===== config.mk =====
export PLATFORM = asap7
export DESIGN_NAME = product_accumulator
export DESIGN_NICKNAME = d
export VERILOG_FILES = /design/src/rtl/product_accumulator_pkg.sv /design/src/rtl/product_accumulator_sat_add.sv /design/src/rtl/product_accumulator.sv
export SDC_FILE = /design/constraint.sdc
export NUM_CORES = 1
export LEC_CHECK = 0
export ABC_AREA = 1
export BUFFER_PORTS_ARGS = -buffer_cell BUFx2_ASAP7_75t_R
export CAP_MARGIN = 15
export CORE_MARGIN = 1.2
export CORE_UTILIZATION = 50
export CORNER = TC
export CTS_CLUSTER_DIAMETER = 10
export CTS_CLUSTER_SIZE = 14
export DETAILED_ROUTE_END_ITERATION = 10
export MAX_ROUTING_LAYER = M5
export PLACE_DENSITY = 0.71
export SLEW_MARGIN = 15
export SYNTH_ARGS = -nofsm -noshare
export SYNTH_HDL_FRONTEND = slang
export SYNTH_SLANG_ARGS = --single-unit
export TNS_END_PERCENT = 10

===== constraint.sdc =====
# times in ps, capacitances in fF
create_clock -name clk -period 356 [get_ports clk]
set_input_delay 89 -clock clk [delete_from_list [all_inputs] [get_ports clk]]
set_output_delay 89 -clock clk [all_outputs]
set_load 1 [all_outputs]

===== src/rtl/product_accumulator_pkg.sv =====
// Shared types and constants for the product accumulator and its adder.
package product_accumulator_pkg;

   typedef enum logic {ACCUM, DRAIN} state_t;

   localparam int PROD_W        = 8;
   localparam int DEFAULT_ACC_W = 16;

   // A frame is the count byte followed by every accumulator byte.
   function automatic int frame_bytes(input int acc_w);
      return 1 + acc_w / 8;
   endfunction

   localparam int FRAME_BYTES = frame_bytes(DEFAULT_ACC_W);
   localparam int IDX_W       = $clog2(FRAME_BYTES);

endpackage


===== src/rtl/product_accumulator_sat_add.sv =====
// Unsigned W-bit plus product-width saturating adder.
module sat_add
   import product_accumulator_pkg::*;
#(
   parameter int W = 16
) (
   input  logic [W-1:0]      a,
   input  logic [PROD_W-1:0] b,
   output logic [W-1:0]      sum,
   output logic              ovf
);

   logic [W:0] full;

   assign full = {1'b0, a} + {{(W + 1 - PROD_W){1'b0}}, b};
   assign ovf  = full[W];
   assign sum  = ovf ? '1 : full[W-1:0];

endmodule


===== src/rtl/product_accumulator.sv =====
// Saturating product accumulator that drains a byte-serial frame on dump.
//  state | meaning
//  ACCUM | accepting products into acc / sample_cnt
//  DRAIN | presenting count byte then acc bytes LSB first, then self-clear
module product_accumulator
   import product_accumulator_pkg::*;
#(
   parameter int ACC_W = 16,
   parameter int CNT_W = 8
) (
   input  logic             clk,
   input  logic             rst,
   input  logic             in_valid,
   output logic             in_ready,
   input  logic [7:0]       in_product,
   input  logic             dump,
   output logic             out_valid,
   input  logic             out_ready,
   output logic [7:0]       out_data,
   output logic             out_last,
   output logic             acc_ovf,
   output logic [CNT_W-1:0] sample_cnt,
   output logic             busy
);

   localparam int FB = frame_bytes(ACC_W);
   localparam int IW = $clog2(FB);

   state_t           state;
   logic [ACC_W-1:0] acc;
   logic [IW-1:0]    idx;
   logic [IW-1:0]    idx_nxt;
   logic             accept;
   logic [ACC_W-1:0] acc_sum;
   logic             acc_sat;
   logic [CNT_W-1:0] cnt_sum;
   logic             cnt_sat;
   logic [7:0]       frame_b [FB];

   assign in_ready = (state == ACCUM);
   assign accept   = in_valid & in_ready;
   assign idx_nxt  = idx + IW'(1);

   always_comb begin
      frame_b[0] = sample_cnt;
      for (int k = 1; k < FB; k++) begin
         frame_b[k] = acc[(k - 1) * 8 +: 8];
      end
   end

   sat_add #(.W(ACC_W)) u_acc_add (
      .a   (acc),
      .b   (in_product),
      .sum (acc_sum),
      .ovf (acc_sat)
   );

   sat_add #(.W(CNT_W)) u_cnt_add (
      .a   (sample_cnt),
      .b   (8'd1),
      .sum (cnt_sum),
      .ovf (cnt_sat)
   );

   always_ff @(posedge clk or posedge rst) begin
      if (rst) begin
         state      <= ACCUM;
         acc        <= '0;
         sample_cnt <= '0;
         acc_ovf    <= 1'b0;
         out_valid  <= 1'b0;
         out_data   <= 8'h00;
         out_last   <= 1'b0;
         busy       <= 1'b0;
         idx        <= '0;
      end else begin
         case (state)
            ACCUM: begin
               if (accept) begin
                  acc <= acc_sum;
                  if (!cnt_sat) sample_cnt <= cnt_sum;
                  if (acc_sat) acc_ovf <= 1'b1;
               end
               if (dump) begin
                  state <= DRAIN;
                  busy  <= 1'b1;
                  idx   <= '0;
               end
            end
            DRAIN: begin
               // acc and sample_cnt are frozen here, so they serve as the snapshot.
               if (!out_valid) begin
                  out_valid <= 1'b1;
                  out_data  <= frame_b[0];
                  out_last  <= 1'b0;
               end else if (out_ready) begin
                  if (out_last) begin
                     out_valid  <= 1'b0;
                     out_last   <= 1'b0;
                     out_data   <= 8'h00;
                     acc        <= '0;
                     sample_cnt <= '0;
                     acc_ovf    <= 1'b0;
                     busy       <= 1'b0;
                     idx        <= '0;
                     state      <= ACCUM;
                  end else begin
                     idx      <= idx_nxt;
                     out_data <= frame_b[idx_nxt];
                     out_last <= (idx_nxt == IW'(FB - 1));
                  end
               end
            end
         endcase
      end
   end

endmodule

# Word level (Yosys, flattened, before mapping)
# Cells that the tools add are included.
# op_classes
bitwise	3
magnitude_cmp	1
mux	39
addsub	3
reduce_logical	6
eq_ne	9
# ops
cell	n
2-to-1 mux 16 bit	5
2-to-1 mux 8 bit	10
one-hot mux 16 bit (2 select lines)	1
adder 16 x 8 -> 17 bit	1
binary-select mux 8 bit (select 2 bit)	1
one-hot mux 8 bit (2 select lines)	1
2-to-1 mux 1 bit	13
AND reduction 5 bit	2
adder 8 x 1 -> 9 bit, second input constant	1
2-to-1 mux 2 bit	4
inequality test 2 x 1 -> 1 bit, second input constant	4
inequality test 2 bit, second input constant	4
AND reduction 4 bit	2
one-hot mux 1 bit (2 select lines)	3
one-hot mux 2 bit (2 select lines)	1
>= comparator 3 bit, second input constant	1
inverter 2 -> 3 bit	1
AND reduction 3 bit	1
adder 2 x 1 -> 2 bit, second input constant	1
== test 2 bit, second input constant	1
AND reduction 2 bit	1
AND 1 bit	1
inverter 1 bit	1
# word_totals
input_bits	13
wordCells	70
output_inout_bits	21
regBits	39

# Logic depth before layout (Yosys ltp)
# Gate-level depths: netlist (run 1).
# logic_depth
depth_word	8
depth_mapped	12
mapped_depth_nobuf	11

# Hierarchy
# From an unflattened synthesis (run 1), not the netlist that was laid out.
# unflattened
hier_cells	504
hier_area_um2	60.726
# by_module_without_submodules
module	area_per_inst_um2	n_inst	seq_area_each_um2	cells_per_inst
product_accumulator	36.785	1	14.784	270
sat_add at u_acc_add	16.257	1	0.000	159
sat_add at u_cnt_add	7.684	1	0.000	75

# Worst setup path before layout (run 1)
# Ideal clock, no wire load.
# synth_path
path_type	input-to-reg
startpoint	in in_product[0]
endpoint	reg acc[8]
stages	11
setup_slack_ps	15.6
required_time_ps	327.8
setup_ps	28.2
path_buffers	1
arrival_time_ps	312.1
cell_sequence	NAND2x1 -> FAx1 -> INVx3 -> NOR2x2 -> NAND2x2 -> NAND2x2 -> NAND2x2 -> AOI21x1 -> BUFx12f -> AOI21x1 -> OAI21x1
# synth_via
elab_chain_cells	4
# synth_lines
item	line	rtl
start, declared	product_accumulator.sv:15	input logic [7:0] in_product,
adder 16 x 8 -> 17 bit	product_accumulator_sat_add.sv:15	assign full = {1'b0, a} + {{(W + 1 - PROD_W){1'b0}}, b};
2-to-1 mux 16 bit	product_accumulator_sat_add.sv:17	assign sum = ovf ? '1 : full[W-1:0];
2-to-1 mux 16 bit	product_accumulator.sv:79	if (accept) begin
one-hot mux 16 bit (2 select lines)	product_accumulator.sv:77	case (state)
end signal, assigned	product_accumulator.sv:80	acc <= acc_sum;
end, declared	product_accumulator.sv:30	logic [ACC_W-1:0] acc;
# No other way between the ends. The select of a mux whose other input is x is not followed.
# A chain may end at the register's enable or synchronous reset.

# Worst setup path after layout (run 1)
# layout_path
startpoint	reg acc[0]
endpoint	reg acc_ovf
# layout_via
elab_chain_cells	3
# layout_lines
item	line	rtl
adder 16 x 8 -> 17 bit	product_accumulator_sat_add.sv:15	
inequality test 2 x 1 -> 1 bit (no line)	--	
AND reduction 5 bit (no line)	--	
end signal, assigned	product_accumulator.sv:70	acc_ovf <= 1'b0;
end signal, assigned	product_accumulator.sv:82	if (acc_sat) acc_ovf <= 1'b1;
end signal, assigned	product_accumulator.sv:103	acc_ovf <= 1'b0;
end, declared	product_accumulator.sv:21	output logic acc_ovf,
# No other way between the ends.

==> summary.md, run 1 <==
| Metric | Value |
|---|---|
| Dpl cell area | `52.9 um^2` |
| # Post-CTS Setup Buffers | `0` |
| Maximum number of pins on one net before global-route repair | `40` |
| Per-instance average area after synthesis | `0.127 um^2` |
| Minimum period implied by the final worst setup slack | `339 ps` |
| Gr ovfl total | `0` |
| Synthesized area | `47.4 um^2` |
| Setup WS post-layout | `16.8 ps` |
| Wire length per cell after detailed routing | `1.82 um` |
| Global-route wire length before repair | `1570 um` |
| Hold Violations, Final | `0` |
| Worst setup startpoint | `acc[0]$_DFFE_PP0P_` |
| DR iter-0 viols | `107` |
| Synth top area cells | `DFFASRHQNx1 (31%), NAND2x1 (9.4%), OAI21x1 (7.1%)` |
| Clock slew at the register clock pins of the worst setup and hold paths | `43 ps` |
| Worst setup slack for register-to-register paths | `17 ps` |
| Floorplan core area | `91.3 um^2` |
| Buffer cell driving the clock tree root | `BUFx2` |
| Number of sinks handled by clock tree synthesis | `39` |
| Number of global-route vias before repair | `3,200` |
| R2r worst-path depth | `12` |
| Y dimension of the die | `12.1 um` |
| Count of different cell masters after synthesis | `35` |
| Final Util | `58.6%` |
| DRC Markers | `0` |
| # resized after CTS | `0` |
| Area of the die | `147 um^2` |
| RSZ-0062 raised after global routing | `false` |
| Placed wire-length estimate | `755 um` |
| Horizontal die dimension | `12.1 um` |
| Number of flip-flops and latches in the synthesized netlist | `39` |
| CTS tree | `built` |
| Data arrival time of the worst path | `381 ps` |
| Port Buf Inserts | `33` |
| Share of the clock period used by the worst path after layout | `95.3%` |
| # diodes | `0` |
| Pwr per Cell Area | `14,000 nW/um^2` |
| Count of filler cells inserted in the layout | `500` |
| Leakage power summed over all cells | `37.4 nW` |
| Max-Slew Margin vs Limit | `45.8%` |
| Required arrival time at the worst endpoint | `398 ps` |
| Hold-fix buffers, CTS | `0` |
| Area of the multi-input gates | `28.3 um^2` |
| Placer's final routability congestion estimate | `0.626` |
| Tightest Pin Transition | `174 ps` |
| Hold Crit Class | `in2reg` |
| Count of final max-slew check failures | `0` |
| Number of buffers created by CTS | `5` |
| Crit Path Max Fanout | `9` |
| R2R Path Start | `acc[0]$_DFFE_PP0P_` |
| Worst setup SP type | `flip-flop` |
| Setup Slack @ Placement | `1.75 ps` |
| Final #Nets | `463` |
| Critical path endpoint | `acc_ovf$_DFFE_PP0P_` |
| Share of the yosys chip area belonging to registers | `31.2%` |
| Total of max-cap violations | `0` |
| Status | `finished clean` |
| Area growth from synthesis to layout | `12.9%` |
| Final Total Pwr | `0.752 mW` |
| Worst hold-check slack | `44.9 ps` |
| VDD IR max | `3.69 mV` |
| Most area-hungry cell type in the Yosys netlist | `DFFASRHQNx1` |
| Yosys Warn Count | `1` |
| Number of nets still failing antenna checks after routing | `0` |
| Detailed-route wire length | `944 um` |
| Post-Layout Cell Count | `520` |
| TNS Setup | `0 ps` |
| Post-route cell area | `53.6 um^2` |
| Worst clock skew | `5.93 ps` |
| IO Pins | `34` |
| Fraction of final layout cells with drive strength greater than 1 | `26.4%` |
| Routed vias/inst | `6.45` |
| Dpl cells | `512` |
| Routed via count | `3,355` |
| Initial Util | `51.9%` |
| # H-tree levels | `2` |
| Endpoint of the worst register-to-register path | `acc_ovf$_DFFE_PP0P_` |
| Drt first pass iters | `2` |
| CP Capture Type | `flip-flop` |
| Gate count after technology mapping | `375` |
| Class of the most critical setup path | `reg2reg` |
| GRT Util Overall | `10.5%` |
| Register area | `14.8 um^2` |
| FP Rows | `35` |
| Number of failing setup endpoints in the final timing report | `0` |
| Maximum clock path buffer count | `2` |
| Synth top area share | `31.2%` |
| Clock latency of the later-clocked register in the worst-skew pair | `57 ps` |
| Maximum operating frequency | `2950 MHz` |
kinds of logic after synthesis:
logic type | Yosys count | share of synthesized area [%]
other cells | 1 | 0.0922
fa+ha+maj | 1 | 0.430
compound gates | 102 | 25.6
xor+xnor | 20 | 6.76
buf+inv | 77 | 9.10
flops | 39 | 31.2
simple gates | 135 | 26.8
cells in the final DEF, fill, tap and decap left out:
cell type and instances:
INVx1 59, NAND2x1 51, DFFASRHQNx1 39, TIEHIx1 39, BUFx2 38, NOR2x1 31
OAI21x1 29, AOI21x1 26, AND2x2 19, XOR2x2 16, AO21x1 13, AND3x1 13
AO221x1 8, OA22x2 8, OAI22x1 8, BUFx3 8, NOR2x2 6, XNOR2x2 4
OA21x2 4, INVx2 3, INVx3 3, NAND2x2 3, AO32x1 3, OR3x1 3
NAND3x1 3, AND4x1 2, AO21x2 2, INVx4 2, AND2x4 1, OR2x2 1
OR4x1 1, AOI22x1 1, NOR3x1 1, FAx1 1, INVx6 1
where the power goes:
| part | internal [mW] | switching (mW) |
|---|---|---|
| combinational | 0.200 | 0.269 |
| clock | 0.0193 | 0.0516 |
| sequential | 0.165 | 0.0470 |
worst max-delay path, cell delays in order (launching register included):
cell	delay (ps)
DFFASRHQNx1	73
INVx1	24
NAND2x1	19
FAx1	34
INVx3	20
NOR2x2	15
NAND2x2	13
NAND2x2	15
NAND2x2	16
AOI21x1	17
BUFx3	33
AO21x1	22
AND2x2	19
registers in the layout, indices dropped and copies added, names as in the netlist:
register / count
acc: 16
out_data: 8
sample_cnt: 8
idx: 2
acc_ovf: 1
busy: 1
out_last: 1
out_valid: 1
state: 1
synthesized netlist by cell type:
library cell	instances
NOR2x1	31
NAND2x1	51
BUFx12f	1
AO21x2	2
XNOR2x2	4
AO32x1	3
OR2x2	1
OAI22x1	8
OA21x2	4
OR3x1	3
OA22x2	8
BUFx4f	3
NOR3x1	1
AND4x1	2
INVx3	3
BUFx6f	2
NAND3x1	3
BUFx2	6
INVx2	3
AOI21x1	26
FAx1	1
AND2x4	1
TIEHIx1	1
INVx1	59
OR4x1	1
NOR2x2	6
NAND2x2	3
AND3x1	13
AOI22x1	1
AO21x1	13
XOR2x2	16
DFFASRHQNx1	39
OAI21x1	29
AND2x2	19
AO221x1	8
worst min-delay path by stage:
stage / from / end / slack (ps) / cells after the start
2_1_floorplan: acc[0]$_DFFE_PP0P_ / acc[0]$_DFFE_PP0P_ / 56 / 1
3_3_place_gp: acc[0]$_DFFE_PP0P_ / acc[0]$_DFFE_PP0P_ / 58 / 1
3_5_place_dp: acc[0]$_DFFE_PP0P_ / acc[0]$_DFFE_PP0P_ / 59 / 1
4_1_cts: dump / state$_DFF_PP0_ / 44 / 2
5_1_grt: dump / state$_DFF_PP0_ / 42 / 2
6_report: dump / state$_DFF_PP0_ / 45 / 2
final cells by class:
type | instances | share of cell area [%]
multi-input cells | 258 | 52.8
flip-flops and latches | 39 | 27.6
repair buffers | 41 | 5.80
inverters | 65 | 5.55
well taps | 70 | 3.81
tie cells | 39 | 3.18
clock buffers | 5 | 0.680
clock inverters | 3 | 0.544
layer usage:
layer	up-vias	global-route usage, %	routed length [um]
M3	160	16.6	481
M6	0	-	0
M4	27	1.55	73
M7	-	-	0
M5	0	1.49	23
M2	1848	19.5	366
M1	1320	-	-
No activity file was read; power rests on OpenSTA's default activity.
==> run 2, diff against run 1 <==
--- a/config.mk
+++ b/config.mk
@@ -6,16 +6,17 @@
 export NUM_CORES = 1
 export LEC_CHECK = 0
 export ABC_AREA = 1
+export ABC_CLOCK_PERIOD_IN_PS = 356
 export BUFFER_PORTS_ARGS = -buffer_cell BUFx2_ASAP7_75t_R
 export CAP_MARGIN = 15
 export CORE_MARGIN = 1.2
-export CORE_UTILIZATION = 50
+export CORE_UTILIZATION = 60
 export CORNER = TC
 export CTS_CLUSTER_DIAMETER = 10
 export CTS_CLUSTER_SIZE = 14
 export DETAILED_ROUTE_END_ITERATION = 10
 export MAX_ROUTING_LAYER = M5
-export PLACE_DENSITY = 0.71
+export PLACE_DENSITY = 0.82
 export SLEW_MARGIN = 15
 export SYNTH_ARGS = -nofsm -noshare
 export SYNTH_HDL_FRONTEND = slang
==> constraint.sdc (replaced) <==
# times in ps, capacitances in fF
create_clock -name clk -period 356 [get_ports clk]
set_input_delay 53.4 -clock clk [delete_from_list [all_inputs] [get_ports clk]]
set_output_delay 53.4 -clock clk [all_outputs]
set_load 1 [all_outputs]
==> summary.md, run 2 (synthesis gave the netlist of run 1 again) <==
| Metric | Value |
|---|---|
| Data arrival time of the worst path | `381 ps` |
| IO Pins | `34` |
| # H-tree levels | `2` |
| Maximum number of pins on one net before global-route repair | `40` |
| CP Capture Type | `flip-flop` |
| Minimum period implied by the final worst setup slack | `339 ps` |
| Max-Slew Margin vs Limit | `46.0%` |
| Leading registers by flop count | `acc (16), out_data (8), sample_cnt (8)` |
| Detailed-route wire length | `922 um` |
| RSZ-0062 raised after global routing | `false` |
| Routed vias/inst | `6.76` |
| FP Rows | `32` |
| Y dimension of the die | `11.3 um` |
| Register with the most flip-flops | `acc` |
| Drt first pass iters | `3` |
| Hold Crit Class | `in2reg` |
| Global-route wire length before repair | `1530 um` |
| Buffer cell driving the clock tree root | `BUFx2` |
| Placer's final routability congestion estimate | `0.620` |
| Share of the clock period used by the worst path after layout | `95.4%` |
| CTS tree | `built` |
| Worst setup SP type | `flip-flop` |
| Area growth from synthesis to layout | `12.7%` |
| Worst clock skew | `5.70 ps` |
| Port Buf Inserts | `33` |
| Final #Nets | `463` |
| Pwr per Cell Area | `14,200 nW/um^2` |
| DR iter-0 viols | `75` |
| Crit Path Max Fanout | `10` |
| Hold-fix buffers, CTS | `0` |
| Number of nets still failing antenna checks after routing | `0` |
| Worst setup slack for register-to-register paths | `17 ps` |
| Post-route cell area | `53.5 um^2` |
| Dpl cell area | `52.7 um^2` |
| Worst hold-check slack | `10.6 ps` |
| Clock slew at the register clock pins of the worst setup and hold paths | `43 ps` |
| Maximum operating frequency | `2950 MHz` |
| Status | `finished clean` |
| M4 routed WL | `95 um` |
| Class of the most critical setup path | `reg2reg` |
| Post-route M2 wirelength | `345 um` |
| Number of global-route vias before repair | `3,234` |
| # resized after CTS | `0` |
| # Post-CTS Setup Buffers | `0` |
| Clock latency of the later-clocked register in the worst-skew pair | `57 ps` |
| Floorplan core area | `76.0 um^2` |
| Final Total Pwr | `0.760 mW` |
| DRC Markers | `0` |
| Placed wire-length estimate | `733 um` |
| Horizontal die dimension | `11.3 um` |
| Tightest Pin Transition | `173 ps` |
| Gr ovfl total | `0` |
| GRT Util Overall | `12.2%` |
| Area of the die | `128 um^2` |
| TNS Setup | `0 ps` |
| Number of sinks handled by clock tree synthesis | `39` |
| VDD IR max | `3.42 mV` |
| Count of final max-slew check failures | `0` |
| Detail Route M3 WL | `462 um` |
| Total of max-cap violations | `0` |
| Most used cells in the layout excluding fill and tap cells | `INVx1 (59), NAND2x1 (51), DFFASRHQNx1 (39), TIEHIx1 (39), BUFx2 (38)` |
| Hold Violations, Final | `0` |
| Leakage power summed over all cells | `37.6 nW` |
| Number of failing setup endpoints in the final timing report | `0` |
| Required arrival time at the worst endpoint | `397 ps` |
| Fraction of final layout cells with drive strength greater than 1 | `26.4%` |
| Initial Util | `62.4%` |
| Number of buffers created by CTS | `5` |
| Routed via count | `3,474` |
| Maximum clock path buffer count | `2` |
| Leading cell type in the layout, fill and taps excluded | `INVx1` |
| Flip-flop count of the largest register, all copies and words added | `16` |
| Wire length per cell after detailed routing | `1.79 um` |
| # diodes | `0` |
-- run 2: cell types whose count changed in the layout (fill, tap and decap cells not counted), sizes merged --
cell,delta
INV,-1
BUF,+1
-- run 2: layer usage --
metal	GRT usage [%]	vias to the layer above	share of wire, %
M7	-	-	0
M6	-	0	0
M5	1.56	0	2.1
M4	1.93	28	10
M3	19.5	223	50
M2	22.4	1903	37
M1	-	1320	-
-- run 2: report_power, final --
group	internal, mW	switching, mW	total [mW]
Sequential	0.165	0.0465	0.211
Clock	0.0292	0.0504	0.0796
Combinational	0.200	0.269	0.469
Total	0.394	0.366	0.760
-- run 2: final cells by class --
class,count,area [um^2]
clock inverters,2,0.175
clock buffers,6,0.569
well taps,64,1.87
inverters,65,2.97
fillers,410,22.6
tie cells,39,1.71
multi-input cells,258,28.3
flip-flops and latches,39,14.8
repair buffers,41,3.11
-- run 2: per-stage QoR --
stage | worst slack [ps] | std cells | utilization [%]
CTS | 17.2 | 514 | 70.3
global placement | 33.3 | 506 | 69.3
detailed placement | 25.7 | 506 | 69.3
floorplan | 19.8 | 413 | -
finish | 16.5 | 514 | 70.3
global route | 1.51 | 514 | 70.3
-- run 2: path summary, 6_finish.rpt --
| kind | startpoint | endpoint | cells after the start |
|---|---|---|---|
| max | acc[0]$_DFFE_PP0P_ | acc_ovf$_DFFE_PP0P_ | 12 |
| min | dump | state$_DFF_PP0_ | 2 |
| max reg2reg | acc[0]$_DFFE_PP0P_ | acc_ovf$_DFFE_PP0P_ | 12 |
| min reg2reg | acc[0]$_DFFE_PP0P_ | acc[0]$_DFFE_PP0P_ | 1 |
| max in group asynchronous | rst | state$_DFF_PP0_ | 3 |
| min in group asynchronous | rst | acc[3]$_DFFE_PP0P_ | 3 |
-- run 2: critical path, cell delays in order (launching register included) --
cell and delay [ps]:
DFFASRHQNx1 72, INVx1 22, NAND2x1 18, FAx1 33
INVx3 20, NOR2x2 16, NAND2x2 13, NAND2x2 16
NAND2x2 16, AOI21x1 17, BUFx3 35, AO21x1 23
AND2x2 19
==> run 3, diff against run 2 <==
--- a/config.mk
+++ b/config.mk
@@ -10,15 +10,17 @@
 export BUFFER_PORTS_ARGS = -buffer_cell BUFx2_ASAP7_75t_R
 export CAP_MARGIN = 15
 export CORE_MARGIN = 1.2
-export CORE_UTILIZATION = 60
+export CORE_UTILIZATION = 62
 export CORNER = TC
 export CTS_CLUSTER_DIAMETER = 10
 export CTS_CLUSTER_SIZE = 14
 export DETAILED_ROUTE_END_ITERATION = 10
 export MAX_ROUTING_LAYER = M5
-export PLACE_DENSITY = 0.82
+export PLACE_DENSITY = 0.83
 export SLEW_MARGIN = 15
 export SYNTH_ARGS = -nofsm -noshare
 export SYNTH_HDL_FRONTEND = slang
+export SYNTH_HIERARCHICAL = 1
+export SYNTH_MINIMUM_KEEP_SIZE = 0
 export SYNTH_SLANG_ARGS = --single-unit
 export TNS_END_PERCENT = 10
==> summary.md, run 3 <==
| Metric | Value |
|---|---|
| Status | `finished clean` |
| VDD IR max | `5.85 mV` |
| Worst setup SP type | `flip-flop` |
| Synthesized-area fraction occupied by and/or/nand/nor cells | `35.5%` |
| Number of failing setup endpoints in the final timing report | `0` |
| Port Buf Inserts | `33` |
| Y dimension of the die | `12.3 um` |
| CP Capture Type | `flip-flop` |
| Clock latency of the later-clocked register in the worst-skew pair | `55 ps` |
| Post-route M2 wirelength | `392 um` |
| Class of the most critical setup path | `reg2reg` |
| Xor-xnor portion of the synthesized cell area | `7.66%` |
| R2R Path Start | `acc[1]$_DFFE_PP0P_` |
| Placer's final routability congestion estimate | `0.650` |
| Count of final max-slew check failures | `0` |
| Combinational family with the most area after synthesis | `simple AND/OR/NAND/NOR gates` |
| Number of sinks handled by clock tree synthesis | `39` |
| Required arrival time at the worst endpoint | `393 ps` |
| Most used cells in the layout excluding fill and tap cells | `NAND2x1 (92), INVx1 (82), OAI21x1 (62)` |
| Global-route wire length before repair | `1860 um` |
| Synthesized-area fraction occupied by adder cells | `1.10%` |
| Ys async rst share | `100%` |
| M4 routed WL | `72 um` |
| Total of max-cap violations | `0` |
| Data arrival time of the worst path | `371 ps` |
| TNS Setup | `0 ps` |
| Maximum operating frequency | `2990 MHz` |
| Tightest Pin Transition | `127 ps` |
| Fraction of final layout cells with drive strength greater than 1 | `22.4%` |
| Number of buffers created by CTS | `5` |
| Most area-hungry cell type in the Yosys netlist | `DFFASRHQNx1` |
| Number of nets still failing antenna checks after routing | `0` |
| DR iter-0 viols | `94` |
| DRC Markers | `0` |
| Drt first pass iters | `4` |
| Leakage power summed over all cells | `50.3 nW` |
| Hold Crit Class | `in2reg` |
| Area growth from synthesis to layout | `14.1%` |
| Horizontal die dimension | `12.3 um` |
| Share of the clock period used by the worst path after layout | `93.9%` |
| Count leader, synth | `NAND2x1` |
| # H-tree levels | `2` |
| Gr ovfl total | `0` |
| Commonest register cell after synthesis | `DFFASRHQNx1` |
| Synth top area share | `24.3%` |
| Pwr per Cell Area | `15,000 nW/um^2` |
| Dpl cell area | `68.5 um^2` |
| Number of global-route vias before repair | `4,190` |
| GRT Util Overall | `12.0%` |
| Synthesized-area fraction occupied by ao, oa, aoi and oai cells | `22.1%` |
| Critical path endpoint | `acc_ovf$_DFFE_PP0P_` |
| CTS tree | `built` |
| RSZ-0062 raised after global routing | `false` |
| Placed wire-length estimate | `917 um` |
| Buffer cell driving the clock tree root | `BUFx2` |
| Maximum clock path buffer count | `2` |
| Worst setup startpoint | `acc[1]$_DFFE_PP0P_` |
| Minimum period implied by the final worst setup slack | `334 ps` |
| IO Pins | `34` |
| Post-route cell area | `69.3 um^2` |
| Crit Path Max Fanout | `5` |
| Leading cell type in the layout, fill and taps excluded | `NAND2x1` |
| Clock slew at the register clock pins of the worst setup and hold paths | `38 ps` |
| R2r worst-path depth | `12` |
| Initial Util | `63.6%` |
| Floorplan core area | `95.5 um^2` |
| Worst setup slack for register-to-register paths | `22 ps` |
| Detail Route M3 WL | `599 um` |
| Yosys Warn Count | `34` |
| Endpoint of the worst register-to-register path | `acc_ovf$_DFFE_PP0P_` |
| Number of flip-flops and latches in the synthesized netlist | `39` |
| Gate count after technology mapping | `504` |
| Count of filler cells inserted in the layout | `552` |
| Max-Slew Margin vs Limit | `60.3%` |
| FP Rows | `36` |
| Flip-flop count of the largest register, all copies and words added | `16` |
| Final #Nets | `630` |
| Worst clock skew | `5.52 ps` |
| Hold-fix buffers, CTS | `0` |
| Share of the yosys chip area belonging to registers | `24.3%` |
| Maximum number of pins on one net before global-route repair | `41` |
| Hold Violations, Final | `0` |
| Register with the most flip-flops | `acc` |
| Detailed-route wire length | `1090 um` |
| Routed vias/inst | `6.20` |
| Count of different cell masters after synthesis | `36` |
| Leading registers by flop count | `acc (16), out_data (8), sample_cnt (8)` |
| Area of the die | `151 um^2` |
| Wire length per cell after detailed routing | `1.59 um` |
| # diodes | `0` |
| Synthesized area | `60.7 um^2` |
| Top post-synthesis cells by count | `NAND2x1 (92), INVx1 (83), OAI21x1 (62), NOR2x1 (61), DFFASRHQNx1 (39)` |
| Synth top area cells | `DFFASRHQNx1 (24%), NAND2x1 (13%), OAI21x1 (12%)` |
| Per-instance average area after synthesis | `0.120 um^2` |
| Routed via count | `4,266` |
run 3: cell families (layout without fill, tap and decap cells):
kind of cell / count (synthesis) / count (layout)
DFF: 39 / 39
buffers and inverters: 102 / 152
and+or+nand+nor: 214 / 214
xor gates and xnor gates: 29 / 29
AOI/OAI and AO/OA: 114 / 114
adders and majority gates: 4 / 4
other: 2 / 64
run 3: timing repair:
item | in CTS | in global routing
setup buffers | 0 | 1
gates resized for setup | 0 | 2
endpoints found under the setup margin | 0 | 6
run 3: worst min-delay path by stage:
stage | start | end | slack, ps | cells after the start
after global placement | busy$_DFFE_PP0P_ | busy$_DFFE_PP0P_ | 56 | 1
after CTS | dump | busy$_DFFE_PP0P_ | 30 | 4
after detailed placement | busy$_DFFE_PP0P_ | busy$_DFFE_PP0P_ | 57 | 1
after global routing | dump | busy$_DFFE_PP0P_ | 29 | 4
final | dump | busy$_DFFE_PP0P_ | 30 | 4
after floorplan | busy$_DFFE_PP0P_ | busy$_DFFE_PP0P_ | 55 | 1
run 3: worst max-delay path, stage by stage (launching register included):
cell and delay (ps):
DFFASRHQNx1 67, INVx1 20, INVx2 17, FAx1 48, NAND3x2 26, NAND2x2 18, AOI21x1 13, BUFx3 24
NOR2x2 17, NAND2x2 20, INVx1 16, NAND3x1 12, AOI21x1 14
run 3: cell type report:
class | count | area [um^2] | share of cell area (%)
Sequential cell | 39 | 14.8 | 21.3
Tie cell | 64 | 2.80 | 4.04
Timing Repair Buffer | 57 | 4.56 | 6.58
Tap cell | 72 | 2.10 | 3.03
Clock buffer | 8 | 0.714 | 1.03
Multi-Input combinational cell | 361 | 40.4 | 58.3
Inverter | 87 | 3.92 | 5.66
run 3: per-layer routing:
layer  share of wire [%]  vias to the layer above  track usage (%)
M5                   2.6                        0             1.99
M2                    36                     2330             19.9
M3                    55                      189             21.1
M1                     -                     1717                -
M6                     0                        0                -
M4                   6.6                       30             1.11
M7                     0                        -                -
run 3: stage by stage:
step	instances	util (%)	hold slack (ps)	worst slack (ps)	power, mW
final	688	72.6	29.6	21.9	1.04
after global routing	688	72.6	28.8	6.90	1.09
after CTS	687	72.4	29.6	10.6	1.04
after detailed placement	679	71.7	57.2	14.4	0.972
after global placement	679	71.7	56.1	21.6	0.960
after floorplan	566	-	54.7	0.429	0.870
run 3: power breakdown:
part / switching (mW) / internal (mW) / total [mW]
Combinational: 0.479 / 0.285 / 0.763
Clock: 0.0430 / 0.0315 / 0.0745
Sequential: 0.0337 / 0.172 / 0.205
